--- src/rtl/distortion_pkg.sv ---
`default_nettype none
// ============================================================================
// Module      : distortion_pkg
// Description : Shared types and constants for the stereo distortion
//               controller: FSM state encoding, unity gain and the default
//               clip threshold (0.75 of full scale).
// Ports       : none (package)
// Revision    : 1.0 - initial release
// ============================================================================
package distortion_pkg;

    typedef enum logic [1:0] {
        IDLE   = 2'd0,
        PROC_L = 2'd1,
        PROC_R = 2'd2,
        HOLD   = 2'd3
    } state_t;

    // Gain is Q3.5, so 32 is a gain of exactly 1.0.
    localparam int c_unity_gain        = 32;
    localparam int c_default_threshold = 24576;

endpackage : distortion_pkg
`default_nettype wire

--- src/rtl/distortion_if.sv ---
`default_nettype none
// ============================================================================
// Module      : distortion_if
// Description : Stereo sample stream interface. It carries one input frame
//               per valid/ready handshake and one output frame back.
// Ports       : left_in/right_in/in_valid/in_ready   - input frame channel
//               left_out/right_out/out_valid/out_ready - output frame channel
//               master : the side that supplies frames and takes results
//               slave  : the processing side (distortion_ctrl)
// Revision    : 1.0 - initial release
// ============================================================================
interface distortion_if #(
    parameter int W = 16
) ();
    logic [W-1:0] left_in;
    logic [W-1:0] right_in;
    logic         in_valid;
    logic         in_ready;
    logic [W-1:0] left_out;
    logic [W-1:0] right_out;
    logic         out_valid;
    logic         out_ready;

    modport master (
        output left_in, right_in, in_valid, out_ready,
        input  in_ready, left_out, right_out, out_valid
    );

    modport slave (
        input  left_in, right_in, in_valid, out_ready,
        output in_ready, left_out, right_out, out_valid
    );
endinterface : distortion_if
`default_nettype wire

--- src/rtl/distortion_core.sv ---
`default_nettype none
// ============================================================================
// Module      : distortion_core
// Description : Combinational gain + hard-clip unit, shared by both channels.
//               result = clamp((sample * gain) >>> GAIN_FRAC,
//                              -threshold, +threshold)
// Ports       : i_sample    - signed input sample
//               i_gain      - unsigned gain, GAIN_FRAC fractional bits
//               i_threshold - positive clip level
//               o_result    - scaled and clamped sample
//               o_clip      - high when the result was clamped
// Revision    : 1.0 - initial release
// ============================================================================
module distortion_core #(
    parameter int W         = 16,
    parameter int GAIN_W    = 8,
    parameter int GAIN_FRAC = 5
) (
    input  logic [W-1:0]      i_sample,
    input  logic [GAIN_W-1:0] i_gain,
    input  logic [W-2:0]      i_threshold,
    output logic [W-1:0]      o_result,
    output logic              o_clip
);
    localparam int c_pw = W + GAIN_W + 1;

    logic signed [c_pw-1:0] w_sample_x;
    logic signed [c_pw-1:0] w_gain_x;
    logic signed [c_pw-1:0] w_prod;
    logic signed [c_pw-1:0] w_scaled;
    logic signed [c_pw-1:0] w_pos_lim;
    logic signed [c_pw-1:0] w_neg_lim;

    // Both operands are brought to full product width first so the multiply
    // is exact; the gain is zero-extended so it is always treated as positive.
    assign w_sample_x = {{(GAIN_W+1){i_sample[W-1]}}, i_sample};
    assign w_gain_x   = {{W{1'b0}}, i_gain};
    assign w_prod     = w_sample_x * w_gain_x;
    // Arithmetic shift: rounds toward minus infinity for negative products.
    assign w_scaled   = w_prod >>> GAIN_FRAC;
    assign w_pos_lim  = {{(GAIN_W+2){1'b0}}, i_threshold};
    assign w_neg_lim  = -w_pos_lim;

    always_comb begin
        o_result = w_scaled[W-1:0];
        o_clip   = 1'b0;
        if (w_scaled > w_pos_lim) begin
            o_result = w_pos_lim[W-1:0];
            o_clip   = 1'b1;
        end else if (w_scaled < w_neg_lim) begin
            o_result = w_neg_lim[W-1:0];
            o_clip   = 1'b1;
        end
    end
endmodule : distortion_core
`default_nettype wire

--- src/rtl/distortion_ctrl.sv ---
`default_nettype none
// ============================================================================
// Module      : distortion_ctrl
// Description : Sequencing controller for the stereo distortion datapath.
//               Accepts one frame, runs left then right through a single
//               gain/clip unit, holds the result until taken downstream.
//               The applied gain ramps toward gain_target by at most
//               RAMP_STEP per accepted frame; clamped samples are counted.
// Ports       : clk, reset          - clock, synchronous active-high reset
//               bus (slave)         - stereo frame in/out handshake
//               gain_target         - requested gain (Q3.5)
//               threshold           - positive clip level
//               bypass              - pass samples through unmodified
//               clip_clear          - zero the clip counter
//               clip_count          - saturating count of clamped samples
//               cur_gain            - gain applied to the latest frame
// Revision    : 1.0 - initial release
// ============================================================================
module distortion_ctrl
    import distortion_pkg::*;
#(
    parameter int W          = 16,
    parameter int GAIN_W     = 8,
    parameter int GAIN_FRAC  = 5,
    parameter int GAIN_RESET = c_unity_gain,
    parameter int RAMP_STEP  = 1
) (
    input  logic              clk,
    input  logic              reset,
    distortion_if.slave       bus,
    input  logic [GAIN_W-1:0] gain_target,
    input  logic [W-2:0]      threshold,
    input  logic              bypass,
    input  logic              clip_clear,
    output logic [15:0]       clip_count,
    output logic [GAIN_W-1:0] cur_gain
);
    localparam logic [GAIN_W-1:0] c_step = GAIN_W'(RAMP_STEP);

    state_t            r_state;
    logic              r_in_ready;
    logic              r_out_valid;
    logic [W-1:0]      r_left;
    logic [W-1:0]      r_right;
    logic [W-2:0]      r_thr;
    logic              r_bypass;
    logic [W-1:0]      r_left_out;
    logic [W-1:0]      r_right_out;
    logic [GAIN_W-1:0] r_gain;
    logic [15:0]       r_clip_count;

    logic [GAIN_W-1:0] w_diff;
    logic [GAIN_W-1:0] w_gain_next;
    logic [W-1:0]      w_core_sample;
    logic [W-1:0]      w_core_result;
    logic              w_core_clip;
    logic [W-1:0]      w_chan_out;
    logic              w_clip_event;

    // Gain ramp: move toward the target, never overshooting it.
    always_comb begin
        w_diff      = '0;
        w_gain_next = r_gain;
        if (gain_target > r_gain) begin
            w_diff      = gain_target - r_gain;
            w_gain_next = r_gain + ((w_diff < c_step) ? w_diff : c_step);
        end else if (gain_target < r_gain) begin
            w_diff      = r_gain - gain_target;
            w_gain_next = r_gain - ((w_diff < c_step) ? w_diff : c_step);
        end
    end

    assign w_core_sample = (r_state == PROC_L) ? r_left : r_right;

    distortion_core #(
        .W         (W),
        .GAIN_W    (GAIN_W),
        .GAIN_FRAC (GAIN_FRAC)
    ) u_core (
        .i_sample    (w_core_sample),
        .i_gain      (r_gain),
        .i_threshold (r_thr),
        .o_result    (w_core_result),
        .o_clip      (w_core_clip)
    );

    // Bypass keeps the same pipeline timing, only the result source changes.
    assign w_chan_out   = r_bypass ? w_core_sample : w_core_result;
    assign w_clip_event = ((r_state == PROC_L) || (r_state == PROC_R)) &&
                          w_core_clip && !r_bypass;

    always_ff @(posedge clk) begin
        if (reset) begin
            r_state      <= IDLE;
            r_in_ready   <= 1'b1;
            r_out_valid  <= 1'b0;
            r_left       <= '0;
            r_right      <= '0;
            r_thr        <= '0;
            r_bypass     <= 1'b0;
            r_left_out   <= '0;
            r_right_out  <= '0;
            r_gain       <= GAIN_W'(GAIN_RESET);
            r_clip_count <= '0;
        end else begin
            // Clear wins over a simultaneous clip.
            if (clip_clear) begin
                r_clip_count <= '0;
            end else if (w_clip_event && (r_clip_count != 16'hFFFF)) begin
                r_clip_count <= r_clip_count + 16'd1;
            end

            case (r_state)
                IDLE: begin
                    if (bus.in_valid) begin
                        r_left     <= bus.left_in;
                        r_right    <= bus.right_in;
                        r_thr      <= threshold;
                        r_bypass   <= bypass;
                        r_gain     <= w_gain_next;
                        r_in_ready <= 1'b0;
                        r_state    <= PROC_L;
                    end
                end
                PROC_L: begin
                    r_left_out <= w_chan_out;
                    r_state    <= PROC_R;
                end
                PROC_R: begin
                    r_right_out <= w_chan_out;
                    r_out_valid <= 1'b1;
                    r_state     <= HOLD;
                end
                HOLD: begin
                    if (bus.out_ready) begin
                        r_out_valid <= 1'b0;
                        r_in_ready  <= 1'b1;
                        r_state     <= IDLE;
                    end
                end
                default: begin
                    r_state <= IDLE;
                end
            endcase
        end
    end

    assign bus.in_ready  = r_in_ready;
    assign bus.out_valid = r_out_valid;
    assign bus.left_out  = r_left_out;
    assign bus.right_out = r_right_out;
    assign clip_count    = r_clip_count;
    assign cur_gain      = r_gain;
endmodule : distortion_ctrl
`default_nettype wire

--- src/flat_wrapper.sv ---
// flat-port wrapper written by rule: the top's interface ports become plain ports
module distortion_ctrl_flat import distortion_pkg::*;
#(
    parameter int W          = 16,
    parameter int GAIN_W     = 8,
    parameter int GAIN_FRAC  = 5,
    parameter int GAIN_RESET = c_unity_gain,
    parameter int RAMP_STEP  = 1
)
  (clk, reset, gain_target, threshold, bypass, clip_clear, clip_count, cur_gain, bus_left_in, bus_right_in, bus_in_valid, bus_out_ready, bus_in_ready, bus_left_out, bus_right_out, bus_out_valid);
  distortion_if #(.W(W)) bus_i ();
  input  logic clk;
  input  logic reset;
  input  logic [GAIN_W-1:0] gain_target;
  input  logic [W-2:0] threshold;
  input  logic bypass;
  input  logic clip_clear;
  output logic [15:0] clip_count;
  output logic [GAIN_W-1:0] cur_gain;
  input wire logic [$bits(bus_i.left_in)-1:0] bus_left_in;
  input wire logic [$bits(bus_i.right_in)-1:0] bus_right_in;
  input wire logic [$bits(bus_i.in_valid)-1:0] bus_in_valid;
  input wire logic [$bits(bus_i.out_ready)-1:0] bus_out_ready;
  output wire logic [$bits(bus_i.in_ready)-1:0] bus_in_ready;
  output wire logic [$bits(bus_i.left_out)-1:0] bus_left_out;
  output wire logic [$bits(bus_i.right_out)-1:0] bus_right_out;
  output wire logic [$bits(bus_i.out_valid)-1:0] bus_out_valid;
  assign bus_i.left_in = bus_left_in;
  assign bus_i.right_in = bus_right_in;
  assign bus_i.in_valid = bus_in_valid;
  assign bus_i.out_ready = bus_out_ready;
  assign bus_in_ready = bus_i.in_ready;
  assign bus_left_out = bus_i.left_out;
  assign bus_right_out = bus_i.right_out;
  assign bus_out_valid = bus_i.out_valid;
  distortion_ctrl #(.W(W), .GAIN_W(GAIN_W), .GAIN_FRAC(GAIN_FRAC), .GAIN_RESET(GAIN_RESET), .RAMP_STEP(RAMP_STEP)) u_core (.clk(clk), .reset(reset), .bus(bus_i), .gain_target(gain_target), .threshold(threshold), .bypass(bypass), .clip_clear(clip_clear), .clip_count(clip_count), .cur_gain(cur_gain));
endmodule
--- config.mk ---
export PLATFORM = asap7
export DESIGN_NAME = distortion_ctrl_flat
export DESIGN_NICKNAME = d
export VERILOG_FILES = /design/src/rtl/distortion_pkg.sv /design/src/rtl/distortion_if.sv /design/src/rtl/distortion_core.sv /design/src/rtl/distortion_ctrl.sv /design/src/flat_wrapper.sv
export SDC_FILE = /design/constraint.sdc
export NUM_CORES = 1
export LEC_CHECK = 0
export ABC_AREA = 1
export BUFFER_PORTS_ARGS = -buffer_cell BUFx2_ASAP7_75t_R
export CAP_MARGIN = 20
export CORE_ASPECT_RATIO = 1.75
export CORE_MARGIN = 1
export CORE_UTILIZATION = 46
export CORNER = TC
export DETAILED_ROUTE_END_ITERATION = 10
export PLACE_DENSITY_LB_ADDON = 0.25
export SKIP_CTS_REPAIR_TIMING = 1
export SLEW_MARGIN = 10
export SYNTH_ARGS = -nofsm -noshare
export SYNTH_HDL_FRONTEND = slang
export SYNTH_HIERARCHICAL = 1
export SYNTH_MINIMUM_KEEP_SIZE = 0
export SYNTH_SLANG_ARGS = --single-unit
--- constraint.sdc ---
# times in ps, capacitances in fF
create_clock -name clk -period 1830 [get_ports clk]
set_input_delay 183 -clock clk [delete_from_list [all_inputs] [get_ports clk]]
set_output_delay 183 -clock clk [all_outputs]
set_load 2 [all_outputs]
Word-level counts from Yosys, hierarchy flattened:

Index checks and enable logic that the tools add are counted.
W data, S select, Z words.

* register bits: 108
* input port bits: 61
* output and inout bits: 58
* logic and storage cells: 63

* add/subtract/negate cells: 6
* multiply operators: 1
* $lt $le $gt $ge: 6
* equality and inequality tests: 6
* muxes and demuxes: 18
* reduce and logical (&&, ||, !) cells: 15

Operator list (number)
* $mux W16: 4
* $mux W8: 4
* $lt A20 B25 Y1: 1
* $mul A16 B9 Y25: 1
* $neg A15 Y25: 1
* $sub A8 B8 Y8: 3
* $gt A20 B16 Y1: 1
* $add A16 B1 Y16 const B: 1
* $lt A8 B1 Y1 const B: 2
* $ne A16 B16 Y1 const B: 1
* $add A8 B8 Y8: 1
* $gt A8 B8 Y1: 1
* $lt A8 B8 Y1: 1
* $pmux W2 S4: 1
* $reduce_and A2 Y1: 3
* $reduce_and A3 Y1: 2
* $reduce_bool A2 Y1: 3
* $mux W1: 5
* $eq A2 B2 Y1 const B: 2
* $mux W2: 2
* $ne A2 B2 Y1 const B: 2
* $pmux W1 S2: 2
* $logic_and A1 B1 Y1: 3
* $eq A2 B1 Y1 const B: 1
* 4 further kinds: 4

Longest topological paths before layout:

Gate-level depths: netlist of run 1.

* depth after elaboration: 9
* gate-level depth with buffers: 43
* mapped depth without buffers: 40

By module:

Netlist of run 1, hierarchy kept.

By module, submodules not included
* distortion_core: times used 1, cells each 1007, area each 103.299 um^2, seq. area each 0.000 um^2
* distortion_ctrl: times used 1, cells each 660, area each 80.934 um^2, seq. area each 31.493 um^2

Worst setup path after synthesis of run 1:

OpenSTA, ideal clock, no wires.

* path kind: register to register
* start: register u_core.r_state[1]
* end: register u_core.r_clip_count[10], in the netlist u_core/clip_count[10]
* setup time: 20.4 ps
* data arrival time: 1122.8 ps
* required time: 1809.6 ps
* path slack: 686.7 ps
* stages on the path, launching flop included: 41
* buffers on the path: 3
* clock period less this slack: 1143.3 ps
* cells stage by stage: DFFHQNx1 INVx1 NOR2x1 BUFx2 NOR2x1 AO21x1 BUFx2 AND2x2 FAx1 INVx1 FAx1 INVx1 AND3x1 FAx1 FAx1 INVx1 OAI21x1 NAND2x1 [5 not listed] NAND3x1 NOR3x1 NAND2x1 INVx1 AOI21x1 OAI21x1 AND2x4 INVx3 BUFx6f NAND2x1 AND3x1 OAI21x1 NOR2x1 NAND2x1 NOR2x1 NAND2x1 INVx1 NOR2x1

* longest elaborated chain between the ends: 9
* elaborated cells between the ends (all ways): 12
* those cells by class: mul: 1; order compare: 2; eq/ne: 2; mux: 3; reduce/logical: 4

Ends and longest elaborated chain
* start, declared: RTL line distortion_ctrl.sv:40 `state_t r_state;`
* start signal, assigned: RTL line distortion_ctrl.sv:94 `r_state <= IDLE;`
* start signal, assigned: RTL line distortion_ctrl.sv:122 `r_state <= PROC_L;`
* start signal, assigned: RTL line distortion_ctrl.sv:127 `r_state <= PROC_R;`
* $eq A2 B1 Y1 *: RTL line distortion_ctrl.sv:73 `assign w_core_sample = (r_state == PROC_L) ? r_left : r_right;`
* $mux W16 *: RTL line distortion_ctrl.sv:73
* via u_core.w_core_sample[5]: RTL line distortion_ctrl.sv:54 `logic [W-1:0] w_core_sample;`
* $mul A16 B9 Y25 *: RTL line distortion_core.sv:38 `assign w_prod = w_sample_x * w_gain_x;`
* $lt A20 B25 Y1: RTL line distortion_core.sv:50 `end else if (w_scaled < w_neg_lim) begin`
* $mux W1: RTL line distortion_core.sv:50
* $mux W1 *: RTL line distortion_core.sv:47 `if (w_scaled > w_pos_lim) begin`
* via u_core.w_core_clip: RTL line distortion_ctrl.sv:56 `logic w_core_clip;`
* $logic_and A1 B1 Y1 *: RTL line distortion_ctrl.sv:89 `assign w_clip_event = ((r_state == PROC_L) || (r_state == PROC_R)) &&`
* $logic_and A1 B1 Y1 *: RTL line distortion_ctrl.sv:90 `w_core_clip && !r_bypass;`
* $logic_and A1 B1 Y1 *: RTL line distortion_ctrl.sv:109 `end else if (w_clip_event && (r_clip_count != 16'hFFFF)) begin`
* end signal, assigned: RTL line distortion_ctrl.sv:110 `r_clip_count <= r_clip_count + 16'd1;`
* end, declared: RTL line distortion_ctrl.sv:50 `logic [15:0] r_clip_count;`

Mark *: on every way through the listed nets, which the timed path passes. The rest lies on a longest branch.
A chain may end at the register's enable or synchronous reset.

Worst setup path after layout of run 1:

Ends and elaborated chain as after synthesis.

==> results of run 1 <==
[how the worst min path moves through the flow]
stage	from	end	slack [ps]	cells past startpoint
floorplan	u_core/clip_count[13]$_SDFFE_PP0P_	u_core/clip_count[13]$_SDFFE_PP0P_	51	1
global placement	u_core/clip_count[13]$_SDFFE_PP0P_	u_core/clip_count[13]$_SDFFE_PP0P_	53	1
detailed placement	u_core/clip_count[11]$_SDFFE_PP0P_	u_core/clip_count[11]$_SDFFE_PP0P_	53	1
CTS	u_core/clip_count[13]$_SDFFE_PP0P_	u_core/clip_count[13]$_SDFFE_PP0P_	54	1
global route	u_core/clip_count[13]$_SDFFE_PP0P_	u_core/clip_count[13]$_SDFFE_PP0P_	55	1
finish	u_core/clip_count[5]$_SDFFE_PP0P_	u_core/clip_count[5]$_SDFFE_PP0P_	53	1
[per-layer routing]
layer | vias to the layer above | routed length (µm) | GRT usage (%)
M7 | - | 0 | 0
M6 | 0 | 0 | 0
M5 | 0 | 126 | 2.335
M4 | 86 | 194 | 1.859
M3 | 421 | 2226 | 23.55
M2 | 6994 | 1210 | 17.51
M1 | 5055 | - | -
[synth_stat cells, drive strengths merged, types with 4 or more instances]
master  instances
OAI21          82
MAJ             9
AO32            4
AO21           88
BUF            72
DFFHQN        108
XNOR2          19
OR3             4
OA21           85
AOI21         133
OA211          18
NOR3            8
NAND2         163
NAND3          18
AND2          159
AND3           26
NOR2          140
INV           345
XOR2           82
FA             91
[worst max-delay path, delay by kind of cell (launching register included)]
kind	cells	cell delay, ps
AO/OA/AOI/OAI	6	171
flip-flops	1	71
XOR/XNOR	1	38
buffers and inverters	6	215
adder cells (fa/ha/maj)	3	253
AND/OR/NAND/NOR	20	641
[cell usage in the layout, fill, tap and decap left out, types with 7 or more instances in the layout]
master    count
INVx2        12
NOR3x1        7
BUFx3         7
NAND2x1     151
XOR2x2       77
AND3x1       26
AND2x2      155
AOI21x1     133
OA211x2      18
AO21x1       87
FAx1         91
BUFx2       119
OAI21x1      82
NAND3x1      18
NOR2x2       15
DFFHQNx1    108
NOR2x1      125
OA21x2       85
BUFx8         9
XNOR2x2      17
MAJx2         9
INVx1       330
NAND2x2      12
[metrics by stage]
step           util (%)  hold WS [ps]  cell area (µm²)  total power (W)
6_report          49.76         53.49            196.3        0.0005010
5_1_grt           49.76         55.49            196.3        0.0005212
4_1_cts           49.76         53.62            196.3        0.0005034
3_5_place_dp      48.89         53.19            192.9        0.0004481
3_3_place_gp      48.89         53.06            192.9        0.0004461
2_1_floorplan         -         51.33            184.2        0.0004137
[power breakdown]
| part | internal [W] | total, W | switching, W |
|---|---|---|---|
| combinational | 0.000139 | 0.000356 | 0.000216 |
| clock | 0.0000300 | 0.0000572 | 0.0000271 |
| sequential | 0.0000822 | 0.0000883 | 0.00000607 |
[sequential cells by signal, indices dropped and copies added, names as in the netlist, 2 cells and up]
register / cells
u_core/r_state: 2
u_core/r_left: 16
u_core/cur_gain: 8
u_core/bus.right_out: 16
u_core/r_right: 16
u_core/r_thr: 15
u_core/bus.left_out: 16
u_core/clip_count: 16
[cells by family (layout without fill, tap and decap cells)]
group                    after synthesis  count (layout)  synth area share [%]
AO/OA/AOI/OAI                        420             420                 24.78
buffers and inverters                417             486                 11.70
adder cells (fa/ha/maj)              100             100                 10.72
AND/OR/NAND/NOR                      521             521                 26.85
flip-flops                           108             108                 17.09
XOR/XNOR                             101             101                 8.848
[area by class of cell]
cell class,count,area (µm²)
inverters,345,15.38
repair buffers,125,9.215
fillers,2166,198.2
clock inverters,4,0.8894
well taps,194,5.657
clock buffers,12,2.522
multi-input cells,1142,131.2
flip-flops and latches,108,31.49
==> metrics.txt, run 1 <==
leading area contributor after synthesis DFFHQNx1; Nets 1,883; Final setup viols 0; synth unique cells 43; IO Count 119; Overflow after GRT 0; vias in the first global route 12,390; worst rel slew slack 28.71%; status completed; RSZ-0062 raised after global routing false; Pins Over Slew Limit 0; Final period util 77.48%; Max VDD drop 916.8 µV; Synth Flop Type DFFHQNx1; cells after synthesis 1,667; area grow syn2layout 6.568%; sequential area share after synthesis 17.09%; CP max stage delay 101 ps; CP Class register to register; Antenna diodes 0; most used cell, CP NOR2x1; final non-filler cell total 1,930; Core ar. 394.6 µm²; Avg WL per Cell 1.947 µm; Fin Clk Skew 5.527 ps; Yosys top cell area share 17.09%; DP HPWL 3195 µm; Die H 28.47 µm; ANT nets after route 0; CP max FO 27; CTS Root Cell BUFx8; Max-Cap Viols 0; critical path data arrival time 1470 ps; R2R depth 36; GRT Resource Usage Total 9.488%; syn avg cell area 0.1105 µm²; Total Routed Length 3757 µm; routability cong. 0.6157; flops & latches, synth 108; CP max stage cell NOR2x1; DP Worst Slack 420.9 ps; layout cell share with drive strength beyond 1 31.80%; Max Buffers Root-to-Sink 2; worst path required time 1882 ps; Crit Reg-Reg Endpoint u_core/clip_count[10]$_SDFFE_PP0P_; initial core utilization 46.69%; critical path startpoint u_core/r_state[1]$_SDFFE_PP0P_; Pre-antenna DRT Iters 4; die area 487.7 µm²; syn_nets 1,819; leak pwr 169.9 nW; TritonCTS Buffers 9; Reg clk slew, reported paths 22 ps; row cnt 97; Tightest Hold Check Type register to register; largest cells by area after synthesis DFFHQNx1 17%, FAx1 10%, AOI21x1 8.4%; Final Critical Period 1418 ps; R2R setup slack 412 ps; Async SR Flop Fraction 0%; Port-buffer cells 118; maximum clock frequency 705.3 MHz; Final Hold Vio Count 0; CP startpoint kind register; pwr/cell area 2552 mW/mm²; first-pass GRT wire length 6022 µm; CTS tree built; setup TNS 0 ps; Post-Syn Area 184.2 µm²; DRC viols 0; vias after detailed routing 12,560; DP Cell Count 1,914; crit path capture u_core/clip_count[10]$_SDFFE_PP0P_; reg2reg start u_core/r_state[1]$_SDFFE_PP0P_; Clock H-tree levels 3; clock latency on the worst-skew pair 59 ps; largest net degree at the start of global routing 61; final worst slack 412.2 ps; Yosys Warn Count 34; slew at the pin with the worst max-slew slack 228.1 ps; Die X 17.13 µm; first-iteration detailed-routing DRC count 179; DR vias/cell 6.506; CP Capture Type register; clock sink total 108
Note: power is estimated with default switching activity, not from simulation.
==> inputs of run 2 (changes only) <==
Clock period 1830 ps to 1340 ps, I/O delays scaled along.
==> run 2 against run 1 <==
Net effect: clock-buffer cell count shrank 2; via count down 1.9%; sequential share of layout area about the same; non-clock buffer count increased by 6; worst setup slack worse by 340 ps; clock skew increased by 0.12 ps; highest routed layer unchanged.
==> metrics.txt, run 2 (synthesis results as in run 1) <==
Most Crowded Layer GR M3; first-pass GRT wire length 5967 µm (-0.91%); Fillers 2,241 (+3.5%); area grow syn2layout 6.679%; Core ar. 394.6 µm² (unchanged); vias after detailed routing 12,320 (-1.9%); TritonCTS Buffers 9 (unchanged); Overflow after GRT 0 (unchanged); Tightest Hold Check Type register to register; total power 0.0006728 W (+34%); worst path buffer plus inverter count 8 (+2); reg2reg start u_core/r_state[1]$_SDFFE_PP0P_; IO Count 119 (unchanged); Die H 28.47 µm (unchanged); leak pwr 169.8 nW (about the same); Nets 1,889 (+0.32%); Final period util 94.83% (+17 points); Final Hold Vio Count 0 (unchanged); pwr/cell area 3423 mW/mm² (+34%); critical path's top delay family simple AND/OR/NAND/NOR gates; Clock H-tree levels 3 (unchanged); die area 487.7 µm² (unchanged); M4 Use GR 1.922% (+0.063 points); largest net degree at the start of global routing 51 (-16%); routability cong. 0.6010 (-2.4%); critical path data arrival time 1316 ps (-154 ps); most used cell, CP INVx1; CP startpoint kind register; CP max stage cell FAx1; most frequent cells in the layout 330 x INVx1, 155 x AND2x2, 151 x NAND2x1; Avg WL per Cell 1.910 µm (-1.9%); final worst slack 69.23 ps (-342.9 ps); critical path startpoint u_core/r_state[1]$_SDFFE_PP0P_; Reg clk slew, reported paths 22 ps (about the same); Port-buffer cells 118 (unchanged); crit path capture u_core/clip_count[10]$_SDFFE_PP0P_; GR M3 Demand/Resource 23.57% (+0.024 points); worst path required time 1385 ps (-497 ps); Max VDD drop 887.4 µV (-3.2%); CP Capture Type register; DP Area 193.4 µm² (+0.27%); GRT Resource Usage Total 9.385% (-0.10 points); clock sink total 108 (unchanged); Sequential cell area 31.49 µm² (unchanged); status completed; R2R depth 37 (+2.8%); DP Worst Slack 75.71 ps (-345.2 ps); R2R setup slack 69 ps (-343 ps); DRC viols 0 (unchanged); Total Routed Length 3698 µm (-1.6%); worst rel slew slack 33.19% (+4.5 points); ANT nets after route 0 (unchanged); Pins Over Slew Limit 0 (unchanged); first-iteration detailed-routing DRC count 192 (+7.3%); worst hold margin 53.39 ps (-0.1050 ps); initial core utilization 46.69% (unchanged); RSZ-0062 raised after global routing false; CP Class register to register; setup TNS 0 ps (unchanged); Fin Clk Skew 5.649 ps (+0.1216 ps); Crit Reg-Reg Endpoint u_core/clip_count[10]$_SDFFE_PP0P_; DP HPWL 3227 µm (+1.0%); maximum clock frequency 786.9 MHz (+12%); CTS Root Cell BUFx8; vias in the first global route 12,430 (+0.27%); layout cell share with drive strength beyond 1 32.03% (+0.23 points); DR vias/cell 6.361 (-2.2%); Antenna diodes 0 (unchanged); clock latency on the worst-skew pair 60 ps (about the same); slew at the pin with the worst max-slew slack 213.8 ps (-14.34 ps); Multi-input gate area 131.2 µm² (unchanged); row cnt 97 (unchanged); leading cell type in the layout, fill and taps excluded INVx1; GR M2 Demand/Resource 16.52% (-0.99 points); CTS tree built; Critical Path Stages 37 (+2.8%); Max-Cap Viols 0 (unchanged); CP max FO 16 (-41%); Max Buffers Root-to-Sink 2 (unchanged); final instance area 196.5 µm² (+0.10%); Die X 17.13 µm (unchanged); Final setup viols 0 (unchanged); Pre-antenna DRT Iters 6 (+2); Final Critical Period 1271 ps (-147.1 ps); CP max stage delay 100 ps (about the same)
run 2: cell types whose count changed in the layout (fill, tap and decap cells not counted), sizes merged:
cell     before  now
CKINVDC       2    3
INV         347  348
BUF         137  141
run 2: where the power goes:
part / switching [W] / total, W / internal (W)
Sequential: 0.00000806 / 0.000120 / 0.000112
Combinational: 0.000294 / 0.000485 / 0.000191
Clock: 0.0000378 / 0.0000676 / 0.0000298
Total: 0.000339 / 0.000673 / 0.000333
run 2: metal layers:
metal,wire (µm),vias to the layer above
M6,0,0
M3,2194,399
M2,1169,6756
M4,184,93
M1,-,5067
M5,149,0
M7,0,-
run 2: worst min path at each step:
stage / start / to / slack, ps / depth (start not counted)
global route: u_core/clip_count[11]$_SDFFE_PP0P_ / u_core/clip_count[11]$_SDFFE_PP0P_ / 55 / 1
detailed placement: u_core/clip_count[11]$_SDFFE_PP0P_ / u_core/clip_count[11]$_SDFFE_PP0P_ / 53 / 1
CTS: u_core/clip_count[11]$_SDFFE_PP0P_ / u_core/clip_count[11]$_SDFFE_PP0P_ / 53 / 1
floorplan: u_core/clip_count[13]$_SDFFE_PP0P_ / u_core/clip_count[13]$_SDFFE_PP0P_ / 51 / 1
finish: u_core/clip_count[13]$_SDFFE_PP0P_ / u_core/clip_count[13]$_SDFFE_PP0P_ / 53 / 1
global placement: u_core/clip_count[11]$_SDFFE_PP0P_ / u_core/clip_count[11]$_SDFFE_PP0P_ / 53 / 1
run 2: layout make-up:
type,count,area share [%]
Tap cell,194,2.878
Sequential cell,108,16.02
Multi-Input combinational cell,1142,66.74
Timing Repair Buffer,131,4.955
Clock buffer,10,0.9050
Clock inverter,6,0.6677
Inverter,345,7.826
run 2: stage by stage:
step | cells | utilization [%]
3_5_place_dp | 1920 | 49.03
3_3_place_gp | 1920 | 49.03
2_1_floorplan | 1667 | -
6_report | 1936 | 49.81
4_1_cts | 1936 | 49.81
5_1_grt | 1936 | 49.81
==> inputs of run 3 (changes only) <==
Settings changed: ABC_AREA 1 to 0.
==> run 3 against run 2 <==
Net effect: sequential power down 3%; clock skew down 0.17 ps; utilization down 0.27 points; first-iteration DRC count up 34%; via count up 1.1%; power down 14%; sequential share of layout area up 1.5 points; cell count down 12%; critical path type unchanged.
==> metrics.txt, run 3 <==
CP max FO 33 (+17); largest cells by area after synthesis DFFHQNx1 19%, FAx1 11%, AND2x2 7.6%; sequential area share after synthesis 18.72% (+1.6 points); area grow syn2layout 6.585% (about the same); syn avg cell area 0.1153 µm² (+4.3%); flops & latches, synth 108 (unchanged); CP Capture Type register; setup TNS 0 ps (unchanged); first-pass GRT wire length 6231 µm (+4.4%); die area 449.3 µm² (-7.9%); CP max stage delay 130 ps (+29 ps); IO Count 119 (unchanged); row cnt 93 (-4.1%); Antenna diodes 0 (unchanged); leak pwr 157.8 nW (-7.1%); initial core utilization 46.48% (-0.21 points); CP startpoint kind register; DP Worst Slack 72.82 ps (-2.894 ps); total power 0.0005814 W (-14%); layout cell share with drive strength beyond 1 40.79% (+8.8 points); final instance area 179.3 µm² (-8.7%); post-synthesis compound-gate area fraction 20.01% (-4.8 points); Final Hold Vio Count 0 (unchanged); Clock H-tree levels 3 (unchanged); slew at the pin with the worst max-slew slack 214.2 ps (+0.4217 ps); Total Routed Length 4120 µm (+11%); critical path data arrival time 1325 ps (+9 ps); vias after detailed routing 12,450 (+1.1%); Fillers 1,984 (-11%); Core ar. 362.0 µm² (-8.2%); worst path required time 1387 ps (+2 ps); clock sink total 108 (unchanged); combinational family with the most area after synthesis simple AND/OR/NAND/NOR gates; worst rel slew slack 33.06% (-0.13 points); simple-gate area share of the yosys netlist 26.74% (-0.11 points); Yosys top cell area share 18.72% (+1.6 points); DP Area 176.6 µm² (-8.7%); Avg WL per Cell 2.415 µm (+26%); synth unique cells 46 (+7.0%); syn_nets 1,612 (-11%); final worst slack 62.06 ps (-7.164 ps); CP Class register to register; Max-Cap Viols 0 (unchanged); Pre-antenna DRT Iters 4 (-2); pwr/cell area 3241 mW/mm² (-5.3%); vias in the first global route 11,760 (-5.4%); Async SR Flop Fraction 0% (unchanged); CP max stage cell FAx1; Final period util 95.37% (+0.53 points); Post-Syn Area 168.3 µm² (-8.7%); RSZ-0062 raised after global routing false; leading cell type in the layout, fill and taps excluded INVx1; most used cell, CP FAx1; synth cell count leaders 240 x INVx1, 146 x AND2x2, 119 x NAND2x1; Nets 1,667 (-12%); status completed; Die H 27.30 µm (-4.1%); Max VDD drop 1215 µV (+37%); Die X 16.46 µm (-3.9%); Tightest Hold Check Type register to register; CTS tree built; DRC viols 0 (unchanged); largest net degree at the start of global routing 97 (+90%); Overflow after GRT 0 (unchanged); Reg clk slew, reported paths 22 ps (about the same); cells after synthesis 1,460 (-12%); adder-cell share of the synthesized area 13.61% (+2.9 points); Synth Flop Type DFFHQNx1; DR vias/cell 7.299 (+15%); Yosys Warn Count 34 (unchanged); clock latency on the worst-skew pair 60 ps (about the same); routability cong. 0.6043 (+0.55%); leading area contributor after synthesis DFFHQNx1; TritonCTS Buffers 9 (unchanged); most frequent cells in the layout 239 x INVx1, 146 x AND2x2, 119 x NAND2x1; ANT nets after route 0 (unchanged); maximum clock frequency 782.5 MHz (-0.56%); XOR/XNOR Fraction of Synth Area 10.52% (+1.7 points); Final Critical Period 1278 ps (+7.164 ps); first-iteration detailed-routing DRC count 258 (+34%); Fin Clk Skew 5.483 ps (-0.1657 ps); CTS Root Cell BUFx8; DP HPWL 3302 µm (+2.3%); Final setup viols 0 (unchanged); Pins Over Slew Limit 0 (unchanged); Max Buffers Root-to-Sink 2 (unchanged); GRT Resource Usage Total 11.11% (+1.7 points); Port-buffer cells 118 (unchanged); most frequent cell after synthesis INVx1
==> run 3: worst max-delay path: cells and delay by family, from the launching register on <==
| kind | cells | cell delay (ps) |
|---|---|---|
| flip-flops | 1 | 56 |
| AND/OR/NAND/NOR | 13 | 401 |
| buffers and inverters | 4 | 100 |
| AO/OA/AOI/OAI | 11 | 282 |
| XOR/XNOR | 3 | 118 |
| adder cells (fa/ha/maj) | 4 | 294 |
==> run 3: logic make-up after synthesis <==
group	count (synthesis)
AO/OA/AOI/OAI	300
buffers and inverters	330
flip-flops	108
XOR/XNOR	110
adder cells (fa/ha/maj)	124
AND/OR/NAND/NOR	488
==> run 3: cell type report <==
type                    instances  area [µm²]  area share [%]
well taps                     186       5.424           3.024
clock buffers                   9       1.575          0.8780
multi-input cells            1022       119.3           66.50
repair buffers                133       10.09           5.626
flip-flops and latches        108       31.49           17.56
clock inverters                 7      0.9331          0.5203
inverters                     241       10.57           5.894
==> run 3: power breakdown <==
group / internal, W / switching (W) / leakage, nW
Clock: 0.0000263 / 0.0000376 / 3.04
Sequential: 0.000108 / 0.00000708 / 24.2
Combinational: 0.000184 / 0.000217 / 131
Total: 0.000319 / 0.000262 / 158
==> run 3: through the flow <==
step | std cells | hold WS (ps) | util, %
after floorplan | 1460 | 58.17 | -
after global placement | 1689 | 59.95 | 48.79
after detailed placement | 1689 | 61.07 | 48.79
after CTS | 1705 | 61.14 | 49.48
after global routing | 1706 | 64.48 | 49.54
final | 1706 | 61.43 | 49.54
==> run 3: worst paths after layout <==
check	cells after the start	slack, ps	start	endpoint
worst max-delay path	35	62	u_core/r_state[0]$_SDFFE_PP0P_	u_core/clip_count[4]$_SDFFE_PP0P_
worst min-delay path	1	61	u_core/clip_count[14]$_SDFFE_PP0P_	u_core/clip_count[14]$_SDFFE_PP0P_
worst max register to register	35	62	u_core/r_state[0]$_SDFFE_PP0P_	u_core/clip_count[4]$_SDFFE_PP0P_
worst min register to register	1	61	u_core/clip_count[14]$_SDFFE_PP0P_	u_core/clip_count[14]$_SDFFE_PP0P_
==> run 3: per-layer routing <==
| metal | vias to the layer above | track usage [%] | wire length (µm) |
|---|---|---|---|
| M1 | 4683 | - | - |
| M2 | 7042 | 21.92 | 1372 |
| M3 | 638 | 26.80 | 2346 |
| M4 | 89 | 1.516 | 271 |
| M5 | 0 | 2.762 | 129 |
| M6 | 0 | 0 | 0 |
| M7 | - | 0 | 0 |
